File: src/rtl/i2s_rx_if.sv
// Parallel-side signal bundle of the I2S receiver.
// The master modport drives the serial inputs and observes the decoded samples.
`timescale 1ns/1ps
interface i2s_rx_if #(
  parameter int WIDTH = 16
) ();
  logic             ws_i;
  logic             sdata_i;
  logic [WIDTH-1:0] leftChan_o;
  logic [WIDTH-1:0] rightChan_o;
  logic             valid_o;
  logic             len_err_o;
  logic             locked_o;

  modport master (
    output ws_i, sdata_i,
    input  leftChan_o, rightChan_o, valid_o, len_err_o, locked_o
  );

  modport slave (
    input  ws_i, sdata_i,
    output leftChan_o, rightChan_o, valid_o, len_err_o, locked_o
  );
endinterface

File: src/rtl/i2s_rx.sv
// I2S serial receiver: deserialises ws/sdata into left/right sample words
// and strobes valid once per complete stereo frame.
`timescale 1ns/1ps
module i2s_rx #(
  parameter int   WIDTH    = 16,
  parameter logic WS_LEFT  = 1'b1,
  parameter int   MAX_BITS = 64
) (
  input  logic  sclk_i,
  input  logic  rst_i,
  i2s_rx_if.slave bus
);
  localparam int CW = $clog2(MAX_BITS + 1);
  localparam logic [CW-1:0] WIDTH_C = CW'(WIDTH);
  localparam logic [CW-1:0] MAX_C   = CW'(MAX_BITS);
  localparam logic [CW-1:0] ONE_C   = CW'(1);

  typedef enum logic [1:0] {
    SYNC  = 2'd0,
    LEFT  = 2'd1,
    RIGHT = 2'd2
  } state_t;

  state_t           state_q, state_d;
  logic             ws_q, ws_d;
  logic [WIDTH-1:0] shift_q, shift_d;
  logic [CW-1:0]    cnt_q, cnt_d;
  logic [WIDTH-1:0] left_hold_q, left_hold_d;
  logic [WIDTH-1:0] left_q, left_d;
  logic [WIDTH-1:0] right_q, right_d;
  logic             valid_q, valid_d;
  logic             len_err_q, len_err_d;
  logic             locked_q, locked_d;

  logic             edge_s;
  logic [CW-1:0]    cnt_inc_s;
  logic [WIDTH-1:0] word_s;

  // Next-state, word assembly and commit logic.
  always_comb begin
    edge_s    = (bus.ws_i != ws_q);
    cnt_inc_s = (cnt_q == MAX_C) ? cnt_q : cnt_q + ONE_C;
    // Bits beyond WIDTH match no position and are dropped.
    for (int i = 0; i < WIDTH; i++) begin
      word_s[i] = (cnt_q == CW'(WIDTH - 1 - i)) ? bus.sdata_i : shift_q[i];
    end

    state_d     = state_q;
    ws_d        = bus.ws_i;
    shift_d     = word_s;
    cnt_d       = cnt_inc_s;
    left_hold_d = left_hold_q;
    left_d      = left_q;
    right_d     = right_q;
    valid_d     = 1'b0;
    len_err_d   = 1'b0;

    case (state_q)
      SYNC: begin
        shift_d = '0;
        cnt_d   = '0;
        if (edge_s && (bus.ws_i == WS_LEFT)) begin
          state_d = LEFT;
        end else begin
          state_d = SYNC;
        end
      end
      LEFT: begin
        if (edge_s) begin
          state_d     = RIGHT;
          left_hold_d = word_s;
          shift_d     = '0;
          cnt_d       = '0;
          len_err_d   = (cnt_inc_s != WIDTH_C);
        end else if (cnt_inc_s == MAX_C) begin
          state_d = SYNC;
          shift_d = '0;
          cnt_d   = '0;
        end else begin
          state_d = LEFT;
        end
      end
      RIGHT: begin
        if (edge_s) begin
          state_d   = LEFT;
          left_d    = left_hold_q;
          right_d   = word_s;
          valid_d   = 1'b1;
          shift_d   = '0;
          cnt_d     = '0;
          len_err_d = (cnt_inc_s != WIDTH_C);
        end else if (cnt_inc_s == MAX_C) begin
          state_d = SYNC;
          shift_d = '0;
          cnt_d   = '0;
        end else begin
          state_d = RIGHT;
        end
      end
      default: begin
        state_d = SYNC;
        shift_d = '0;
        cnt_d   = '0;
      end
    endcase

    locked_d = (state_d != SYNC);
  end

  // State and output registers; ws history resets to the left level.
  always_ff @(posedge sclk_i or posedge rst_i) begin
    if (rst_i) begin
      state_q     <= SYNC;
      ws_q        <= WS_LEFT;
      shift_q     <= '0;
      cnt_q       <= '0;
      left_hold_q <= '0;
      left_q      <= '0;
      right_q     <= '0;
      valid_q     <= 1'b0;
      len_err_q   <= 1'b0;
      locked_q    <= 1'b0;
    end else begin
      state_q     <= state_d;
      ws_q        <= ws_d;
      shift_q     <= shift_d;
      cnt_q       <= cnt_d;
      left_hold_q <= left_hold_d;
      left_q      <= left_d;
      right_q     <= right_d;
      valid_q     <= valid_d;
      len_err_q   <= len_err_d;
      locked_q    <= locked_d;
    end
  end

  assign bus.leftChan_o  = left_q;
  assign bus.rightChan_o = right_q;
  assign bus.valid_o     = valid_q;
  assign bus.len_err_o   = len_err_q;
  assign bus.locked_o    = locked_q;
endmodule

File: src/flat_wrapper.sv
// flat-port wrapper written by rule: the top's interface ports become plain ports
module i2s_rx_flat 
#(
  parameter int   WIDTH    = 16,
  parameter logic WS_LEFT  = 1'b1,
  parameter int   MAX_BITS = 64
)
  (sclk_i, rst_i, bus_ws_i, bus_sdata_i, bus_leftChan_o, bus_rightChan_o, bus_valid_o, bus_len_err_o, bus_locked_o);
  i2s_rx_if #(.WIDTH(WIDTH)) bus_i ();
  input  logic sclk_i;
  input  logic rst_i;
  input wire logic [$bits(bus_i.ws_i)-1:0] bus_ws_i;
  input wire logic [$bits(bus_i.sdata_i)-1:0] bus_sdata_i;
  output wire logic [$bits(bus_i.leftChan_o)-1:0] bus_leftChan_o;
  output wire logic [$bits(bus_i.rightChan_o)-1:0] bus_rightChan_o;
  output wire logic [$bits(bus_i.valid_o)-1:0] bus_valid_o;
  output wire logic [$bits(bus_i.len_err_o)-1:0] bus_len_err_o;
  output wire logic [$bits(bus_i.locked_o)-1:0] bus_locked_o;
  assign bus_i.ws_i = bus_ws_i;
  assign bus_i.sdata_i = bus_sdata_i;
  assign bus_leftChan_o = bus_i.leftChan_o;
  assign bus_rightChan_o = bus_i.rightChan_o;
  assign bus_valid_o = bus_i.valid_o;
  assign bus_len_err_o = bus_i.len_err_o;
  assign bus_locked_o = bus_i.locked_o;
  i2s_rx #(.WIDTH(WIDTH), .WS_LEFT(WS_LEFT), .MAX_BITS(MAX_BITS)) u_core (.sclk_i(sclk_i), .rst_i(rst_i), .bus(bus_i));
endmodule
File: config.mk
export PLATFORM = asap7
export DESIGN_NAME = i2s_rx_flat
export DESIGN_NICKNAME = d
export VERILOG_FILES = /design/src/rtl/i2s_rx_if.sv /design/src/rtl/i2s_rx.sv /design/src/flat_wrapper.sv
export SDC_FILE = /design/constraint.sdc
export NUM_CORES = 1
export LEC_CHECK = 0
export ABC_CLOCK_PERIOD_IN_PS = 990
export BUFFER_PORTS_ARGS = -buffer_cell BUFx4_ASAP7_75t_R
export CORE_UTILIZATION = 40
export CORNER = TC
export CTS_CLUSTER_SIZE = 24
export DETAILED_ROUTE_END_ITERATION = 12
export PLACE_DENSITY = 0.62
export SLEW_MARGIN = 0
export SYNTH_ARGS = -nofsm -noshare
export SYNTH_HDL_FRONTEND = slang
export SYNTH_SLANG_ARGS = --single-unit
export TNS_END_PERCENT = 10
File: constraint.sdc
# times in ps, capacitances in fF
create_clock -name sclk_i -period 990 [get_ports sclk_i]
set_input_delay 99 -clock sclk_i [delete_from_list [all_inputs] [get_ports sclk_i]]
set_output_delay 99 -clock sclk_i [all_outputs]
set_load 2 [all_outputs]
==> results by group, run 1 <==
Outcome
  – Status: completed

Synth
  – Post-Syn Area per Cell: 0.152 um^2
  – Sequential area share after synthesis: 53.8%
  – Area leader, netlist: DFFASRHQNx1
  – Synthesized instance count: 357
  – Distinct cells, synth: 34
  – FF+latch count, synth: 77
  – Main synth FF type: DFFASRHQNx1
  – Top-area cell type share of the netlist area: 53.8%
  – Top area cells in the synthesized netlist: DFFASRHQNx1 54%, OA21x2 9.2%, NAND2x1 7.9%
  – Area of the mapped netlist: 54.3 um^2
  – FFs w/ async S/R, synth: 100%
  – Yosys warns: 1

Layout
  – Filler cells: 702
  – Sequential cell area: 29.2 um^2
  – # diodes: 0
  – Layout cell share with drive strength beyond 1: 30.4%
  – Fin util: 49.1%
  – Layout area overhead: 19.0%
  – Nets: 473
  – Post-route cell area: 64.6 um^2
  – Multi-input logic area: 21.1 um^2

GRT
  – Largest net degree at the start of global routing: 49
  – Vias in the first global route: 3,103
  – Global-route wire length before repair: 1540 um
  – GRT overflow: 0
  – Gr usage total: 6.70%

Die
  – DIE AREA: 186 um^2
  – Core area: 132 um^2
  – Die Wd: 13.6 um
  – Initial Util: 41.2%
  – Die Height: 13.6 um
  – I/O pins: 39
  – Num rows: 42

Timing
  – Final setup viols: 0
  – Final Hold Fails: 0
  – Worst rel slew slack: 47.6%
  – RSZ-0062 raised after global routing: false
  – Worst Tran Pin Value: 168 ps
  – Post-route minimum period: 375 ps
  – Max Slew Vio Count: 0
  – Final worst slack: 615 ps
  – Period utilization: 37.8%
  – Clk_skew: 3.93 ps
  – Setup TNS: 0 ps
  – Fmax: 2670 MHz

Clock tree
  – Post-CTS setup buffers: 0
  – Clock latency on the worst-skew pair: 64 ps
  – CTS tree: built
  – # H-tree levels: 3
  – Hold_buf cts: 0
  – Total CTS buffers: 9
  – Post-CTS sizing: 0
  – Clock sink count: 77
  – CTS clk-pin slew, worst paths: 23 ps
  – CTS root buf: BUFx4
  – Clk buf depth: 2

Critical path
  – Critical Path End Type: flip-flop
  – Crit path max fanout: 37
  – Data required time of the critical path: 1036 ps
  – Setup CP Type: flip-flop to flip-flop
  – Worst Path Arrival: 420 ps
  – CP Launch Type: flip-flop

Routing
  – ANT nets after route: 0
  – Initial DRT Pass Iterations: 2
  – Routed Wire Length: 949 um
  – Initial DRC count: 99
  – # DRC: 0
  – Via density: 6.18
  – Routed WL per cell: 1.70 um
  – Via count: 3,448

Placement
  – GPL Wtd Cong: 0.521
  – Hpwl dp: 661 um
  – DP Worst Slack: 572 ps
  – Port Buf Inserts: 38
  – Cell area after placement: 62.7 um^2

Pwr
  – VDD IR max: 1.79 mV
  – Leakage: 43.0 nW
  – Pwr Total: 0.381 mW
  – Cell Pwr Density: 5890 mW/mm^2

Worst hold path
  – Type of the worst min-delay path: input port to flip-flop

Job
  – Number of max-cap violations: 0
## cell usage after synthesis (7+ instances only)
master       count
DFFASRHQNx1     77
INVx1           55
NAND2x1         49
OA21x2          49
AND2x2          16
AND3x1          15
AO21x1          10
AO22x1           8
BUFx2            8
AND2x4           7
OR3x1            7
## worst max-delay path, cell delays in order, from the launching register on
cell and delay, ps:
DFFASRHQNx1 72, XOR2x2 47, OR3x1 20, BUFx3 48
INVx2 85, NAND2x1 31, OA21x2 26
## routing by layer
layer | share of wire, % | wire length [um] | track usage (%)
M7 | 0 | 0 | 0
M6 | 0 | 0 | 0
M5 | 3.6 | 34 | 3.02
M4 | 6.6 | 63 | 1.99
M3 | 48 | 454 | 12.4
M2 | 42 | 396 | 15.8
## cell families after synthesis
| logic type | count (synthesis) | synth area share, % |
|---|---|---|
| xor+xnor | 5 | 1.48 |
| flops | 77 | 53.8 |
| compound gates | 83 | 16.5 |
| buf+inv | 72 | 7.28 |
| simple gates | 119 | 20.8 |
| other cells | 1 | 0.0806 |
## placed cells by master (no fill, tap or decap), types with 2 or more instances in the layout
cell,instances
OA21x2,49
BUFx4,47
OA22x2,2
BUFx3,3
AO21x1,10
INVx1,54
XOR2x2,3
OA211x2,2
AND4x1,6
BUFx10,2
AND3x1,15
NOR2x1,2
AOI21x1,6
XNOR2x2,2
TIEHIx1,77
OR5x1,6
NAND2x1,49
AOI22x1,2
BUFx8,2
INVx3,2
INVx2,2
OR3x1,7
OR4x1,5
OR2x2,2
OAI22x1,2
AND2x2,16
AO22x1,8
DFFASRHQNx1,77
AND2x4,7
## state kept, by name, summed over array words and instances, names as in the netlist
register                cells
u_core.ws_q                 1
u_core.left_hold_q         16
u_core.bus.leftChan_o      16
u_core.bus.rightChan_o     16
u_core.cnt_q                7
u_core.bus.len_err_o        1
u_core.bus.valid_o          1
u_core.bus.locked_o         1
u_core.state_q              2
u_core.shift_q             16
## power by group
group	leakage (nW)	internal, mW	total (mW)	switching, mW
combinational	27.7	0.0890	0.161	0.0718
clock	2.39	0.0332	0.0642	0.0310
sequential	13.0	0.131	0.156	0.0248
## final timing paths
kind                                       start                         end  slack, ps  cells past startpoint
max                                  u_core.ws_q    u_core.bus.leftChan_o[5]        615                      6
min                                     bus_ws_i                 u_core.ws_q         45                      1
max reg2reg                          u_core.ws_q    u_core.bus.leftChan_o[5]        615                      6
min reg2reg                u_core.left_hold_q[2]       u_core.left_hold_q[2]         60                      1
max in group asynchronous                  rst_i  u_core.bus.rightChan_o[14]        793                      3
min in group asynchronous                  rst_i    u_core.bus.leftChan_o[5]         67                      2
## per-stage QoR
step / cells / hold WS (ps)
2_1_floorplan: 433 / 55.2
3_3_place_gp: 542 / 59.1
3_5_place_dp: 542 / 60.3
4_1_cts: 558 / 42.1
5_1_grt: 558 / 38.8
6_report: 558 / 44.6
## layout make-up
cell class              instances  share of cell area [%]
tie cells                      77                    5.21
multi-input cells             207                    32.6
clock buffers                  14                    2.71
repair buffers                 41                    6.41
inverters                      56                    3.84
flip-flops and latches         77                    45.2
clock inverters                 2                   0.226
well taps                      84                    3.79
No activity file was read; power rests on OpenSTA's default activity.
==> inputs of run 2 (changes only) <==
- ABC_CLOCK_PERIOD_IN_PS: 990 -> 346
- clock period: 990 -> 346 ps (I/O delays scaled with it)
==> run 2 against run 1 <==
Critical path depth is 2 lower. Count of clock-buffer cells in the layout stayed put. Final cell count is 1.4% higher. Design area is 1.2% higher. Flip-flop and latch count stayed put. Worst hold slack worse by 32 ps. Register-to-register slack worse by 570 ps. Sequential power grew to 2.8 times the previous value. Non-clock buffer count is 10 higher. Critical endpoint is now u_core.shift_q[14]. Highest routed layer unchanged.
==> results by group, run 2 (synthesis gave the netlist of run 1 again) <==
Outcome
  – Status: completed (unchanged)

Layout
  – Most frequent cells in the layout: 77 x DFFASRHQNx1, 77 x TIEHIx1, 54 x INVx1 (unchanged)
  – Nets: 483 (was 473)
  – Layout cell share with drive strength beyond 1: 31.5% (was 30.4%)
  – # diodes: 0 (unchanged)
  – Layout area overhead: 20.4% (was 19.0%)

Clock tree
  – Clk buf depth: 2 (unchanged)
  – CTS tree: built (unchanged)
  – CTS clk-pin slew, worst paths: 22 ps (was 23 ps)
  – Total CTS buffers: 9 (unchanged)
  – CTS root buf: BUFx4 (unchanged)
  – Clock latency on the worst-skew pair: 62 ps (was 64 ps)
  – # H-tree levels: 3 (unchanged)
  – Clock sink count: 77 (unchanged)

Critical path
  – Crit path max fanout: 16 (was 37)
  – CP cell instances: NAND3x1, OR5x2, AND3x2, OA211x2 (was XOR2x2, OR3x1, BUFx3, INVx2, NAND2x1, OA21x2)
  – Critical path's largest stage delay: 86 ps (was 85 ps)
  – Critical Path End Type: flip-flop (unchanged)
  – Data required time of the critical path: 394 ps (was 1036 ps)
  – Setup CP Type: flip-flop to flip-flop (unchanged)
  – Worst Path Arrival: 345 ps (was 420 ps)
  – Worst-path cell with the longest stage delay: DFFASRHQNx1 (was INVx2)
  – CP Launch Type: flip-flop (unchanged)

Die
  – Die Wd: 13.6 um (unchanged)
  – I/O pins: 39 (unchanged)
  – Core area: 132 um^2 (unchanged)
  – Initial Util: 41.2% (unchanged)
  – DIE AREA: 186 um^2 (unchanged)
  – Num rows: 42 (unchanged)
  – Die Height: 13.6 um (unchanged)

GRT
  – M2 Resource Use GR: 15.4% (was 15.8%)
  – Global-route wire length before repair: 1540 um (about the same)
  – Largest net degree at the start of global routing: 37 (was 49)
  – Grt M4 use: 1.84% (was 1.99%)
  – GRT overflow: 0 (unchanged)
  – GRT M3 Usage: 12.6% (was 12.4%)
  – Vias in the first global route: 3,199 (was 3,103)
  – Global route hottest layer: M2 (unchanged)
  – Gr usage total: 6.61% (was 6.70%)

Routing
  – Initial DRT Pass Iterations: 3 (was 2)
  – Initial DRC count: 92 (was 99)
  – Routed Wire Length: 947 um (was 949 um)
  – # DRC: 0 (unchanged)
  – Via count: 3,522 (was 3,448)
  – Via density: 6.22 (was 6.18)
  – ANT nets after route: 0 (unchanged)
  – Routed WL per cell: 1.67 um (was 1.70 um)

Pwr
  – Leakage: 44.6 nW (was 43.0 nW)
  – VDD IR max: 4.54 mV (was 1.79 mV)
  – Pwr Total: 1.09 mW (was 0.381 mW)
  – Cell Pwr Density: 16,600 mW/mm^2 (was 5890 mW/mm^2)
  – Flop pwr share: 40.3% (was 40.9%)
  – Sw Share: 33.3% (was 33.5%)
  – Comb pwr share: 43.8% (was 42.2%)
  – Clock power share: 15.8% (was 16.9%)
  – Pint: 0.723 mW (was 0.253 mW)
  – Switching power: 0.362 mW (was 0.128 mW)

Timing
  – Period utilization: 85.9% (was 37.8%)
  – Worst rel slew slack: 49.7% (was 47.6%)
  – Final Hold Fails: 0 (unchanged)
  – RSZ-0062 raised after global routing: false (unchanged)
  – Fmax: 3360 MHz (was 2670 MHz)
  – Final setup viols: 0 (unchanged)
  – Clk_skew: 3.74 ps (was 3.93 ps)
  – Post-route minimum period: 297 ps (was 375 ps)
  – Max Slew Vio Count: 0 (unchanged)
  – Setup TNS: 0 ps (unchanged)
  – Worst Tran Pin Value: 161 ps (was 168 ps)

Worst hold path
  – Type of the worst min-delay path: input port to asynchronous set/reset pin (was input port to flip-flop)

Placement
  – Port Buf Inserts: 38 (unchanged)
  – Hpwl dp: 689 um (was 661 um)
  – GPL Wtd Cong: 0.559 (was 0.521)

Job
  – Number of max-cap violations: 0 (unchanged)
[run 2: changes by cell type in the layout (fill, tap and decap cells not counted), sizes merged]
cell and change:
INV -2, BUF +10
[run 2: final cells by class]
type / instances / area, um^2
Timing Repair Buffer: 51 / 5.10
Tie cell: 77 / 3.37
Tap cell: 84 / 2.45
Fill cell: 674 / 66.3
Sequential cell: 77 / 29.2
Multi-Input combinational cell: 207 / 21.1
Clock buffer: 14 / 1.68
Inverter: 56 / 2.48
[run 2: worst paths after layout]
check | startpoint | depth (start not counted) | end | slack [ps]
max in group asynchronous | rst_i | 3 | u_core.bus.rightChan_o[10] | 233
worst max register to register | u_core.cnt_q[5] | 4 | u_core.shift_q[14] | 49
worst max-delay path | u_core.cnt_q[5] | 4 | u_core.shift_q[14] | 49
worst min register to register | u_core.left_hold_q[2] | 1 | u_core.left_hold_q[2] | 60
min in group sclk_i | bus_ws_i | 3 | u_core.ws_q | 17
worst min-delay path | rst_i | 2 | u_core.bus.rightChan_o[0] | 12
[run 2: per-stage QoR]
step                hold WS [ps]  setup slack, ps  area (um^2)  cells  utilization, %
finish                      12.3             48.7         65.3    566            49.6
global route                13.4             40.4         65.3    566            49.6
CTS                         12.1             48.2         65.3    566            49.6
detailed placement          51.1             52.0         63.5    550            48.3
global placement            50.8             57.4         63.5    550            48.3
floorplan                   24.2             17.1         57.6    433               -
[run 2: power by group through the flow]
stage | sequential (mW) | combinational (mW) | clock [mW]
CTS | 0.438 | 0.481 | 0.176
floorplan | 0.438 | 0.348 | 0
global placement | 0.445 | 0.474 | 0
finish | 0.438 | 0.475 | 0.172
global route | 0.444 | 0.501 | 0.185
detailed placement | 0.445 | 0.479 | 0
[run 2: timing repair]
action	4_1_cts	5_1_grt
hold buffers	2	0
setup buffers	0	0
gates resized for setup	0	0
endpoints found under the hold margin	1	0
[run 2: per-layer routing]
metal  wire [um]  part of all wire [%]
M2           391                    41
M3           455                    48
M4            67                   7.1
M5            31                   3.3
M6             0                     0
M7             0                     0
[run 2: worst max-delay path, delay by kind of cell (launching register included)]
family / cells / cell delay, ps
compound gates: 1 / 35
flops: 1 / 86
simple gates: 3 / 158
==> inputs of run 3 (changes only) <==
==> constraint.sdc (replaced) <==
# times in ps, capacitances in fF
create_clock -name sclk_i -period 346 [get_ports sclk_i]
set_input_delay 17.3 -clock sclk_i [delete_from_list [all_inputs] [get_ports sclk_i]]
set_output_delay 17.3 -clock sclk_i [all_outputs]
set_load 2 [all_outputs]
==> run 3 against run 2 <==
Setup slack better by 0.89 ps. Clock power hardly changed. Routed wire length down 0.21%. Worst hold slack is essentially flat. Via count increased by 0.26%. Largest power group unchanged.
==> results by group, run 3 (synthesis gave the netlist of run 1 again) <==
Routing
  – Routed WL per cell: 1.66 um (was 1.67 um)
  – Via count: 3,531 (was 3,522)
  – Via density: 6.22 (about the same)
  – Routed Wire Length: 945 um (was 947 um)
  – Initial DRC count: 123 (was 92)
  – M3 Wirelength: 454 um (was 455 um)
  – WL M4: 65 um (was 67 um)
  – M2 Routed Length: 394 um (was 391 um)
  – # DRC: 0 (unchanged)
  – ANT nets after route: 0 (unchanged)
  – Initial DRT Pass Iterations: 3 (unchanged)

Critical path
  – Crit path max fanout: 16 (unchanged)
  – Data required time of the critical path: 394 ps (about the same)
  – Setup CP Type: flip-flop to flip-flop (unchanged)
  – CP Launch Type: flip-flop (unchanged)
  – Critical Path End Type: flip-flop (unchanged)
  – Worst Path Arrival: 344 ps (was 345 ps)

GRT
  – Largest net degree at the start of global routing: 37 (unchanged)
  – GRT overflow: 0 (unchanged)
  – Vias in the first global route: 3,211 (was 3,199)
  – Global-route wire length before repair: 1540 um (about the same)
  – Gr usage total: 6.63% (was 6.61%)

Layout
  – # diodes: 0 (unchanged)
  – Nets: 485 (was 483)
  – Filler cells: 673 (was 674)
  – Most frequent cells in the layout: 77 x DFFASRHQNx1, 77 x TIEHIx1, 54 x INVx1 (unchanged)
  – Layout area overhead: 20.7% (was 20.4%)
  – Multi-input logic area: 21.1 um^2 (unchanged)
  – Sequential cell area: 29.2 um^2 (unchanged)
  – Layout cell share with drive strength beyond 1: 31.8% (was 31.5%)
  – Fin util: 49.7% (was 49.6%)

Timing
  – Final Hold Fails: 0 (unchanged)
  – Final setup viols: 0 (unchanged)
  – Fmax: 3370 MHz (was 3360 MHz)
  – Final worst slack: 49.5 ps (was 48.7 ps)
  – Worst rel slew slack: 49.5% (was 49.7%)
  – Period utilization: 85.7% (was 85.9%)
  – Setup TNS: 0 ps (unchanged)
  – Max Slew Vio Count: 0 (unchanged)
  – Worst Tran Pin Value: 162 ps (was 161 ps)
  – RSZ-0062 raised after global routing: false (unchanged)
  – Clk_skew: 3.57 ps (was 3.74 ps)
  – Post-route minimum period: 296 ps (was 297 ps)

Die
  – Num rows: 42 (unchanged)
  – Die Height: 13.6 um (unchanged)
  – Core area: 132 um^2 (unchanged)
  – Die Wd: 13.6 um (unchanged)
  – Initial Util: 41.2% (unchanged)
  – DIE AREA: 186 um^2 (unchanged)
  – I/O pins: 39 (unchanged)

Placement
  – DP Worst Slack: 52.0 ps (unchanged)
  – Hpwl dp: 689 um (unchanged)
  – Port Buf Inserts: 38 (unchanged)
  – GPL Wtd Cong: 0.559 (unchanged)

Clock tree
  – CTS root buf: BUFx4 (unchanged)
  – Clk buf depth: 2 (unchanged)
  – CTS tree: built (unchanged)
  – CTS clk-pin slew, worst paths: 22 ps (about the same)
  – Total CTS buffers: 9 (unchanged)
  – Clock sink count: 77 (unchanged)
  – Post-CTS sizing: 0 (unchanged)
  – # H-tree levels: 3 (unchanged)
  – Clock latency on the worst-skew pair: 62 ps (about the same)

Job
  – Number of max-cap violations: 0 (unchanged)

Pwr
  – VDD IR max: 4.54 mV (about the same)
  – Leakage: 44.7 nW (was 44.6 nW)
  – Cell Pwr Density: 16,600 mW/mm^2 (about the same)

Worst hold path
  – Type of the worst min-delay path: input port to asynchronous set/reset pin (unchanged)

Outcome
  – Status: completed (unchanged)
==> run 3: timing repair <==
item / CTS / global route
hold buffers: 4 / 0
endpoints found under the hold margin: 34 / 0
setup buffers: 0 / 0
==> run 3: worst paths after layout <==
path | startpoint | endpoint | slack [ps] | cells after the start
min in group sclk_i | bus_ws_i | u_core.ws_q | 17 | 4
hold reg to reg | u_core.left_hold_q[2] | u_core.left_hold_q[2] | 60 | 1
setup reg to reg | u_core.cnt_q[5] | u_core.shift_q[14] | 50 | 4
max in group asynchronous | rst_i | u_core.bus.rightChan_o[10] | 232 | 4
hold / removal | rst_i | u_core.bus.rightChan_o[0] | 12 | 3
setup / recovery | u_core.cnt_q[5] | u_core.shift_q[14] | 50 | 4
==> run 3: worst max-delay path, stage by stage, from the launching register on <==
cell and delay (ps):
DFFASRHQNx1 86, NAND3x1 53, OR5x2 45, AND3x2 60, OA211x2 35
==> run 3: through the flow <==
stage	std cells	total power [mW]	instance area, um^2	hold slack [ps]
2_1_floorplan	433	0.786	57.6	6.92
3_3_place_gp	550	0.920	63.5	33.5
3_5_place_dp	550	0.924	63.5	33.8
4_1_cts	568	1.10	65.5	11.8
5_1_grt	568	1.13	65.5	13.7
6_report	568	1.09	65.5	12.3
==> run 3: final cells by class <==
cell class                 instances  area share [%]
sequential                        77            44.6
tie                               77            5.14
timing repair buffer              53            8.01
tap                               84            3.74
clock buffer                      14            2.56
multi-input combinational        207            32.2
inverter                          56            3.78
==> run 3: report_power, final <==
part	internal, mW	switching, mW	total [mW]	leakage (nW)
Sequential	0.374	0.0631	0.437	13.0
Combinational	0.261	0.215	0.476	29.6
Clock	0.0885	0.0832	0.172	2.13
==> run 3: layer usage <==
layer	GRT usage [%]	share of wire, %
M2	15.4	42
M3	12.7	48
M4	1.84	6.9
M5	2.67	3.3
M6	0	0
M7	0	0
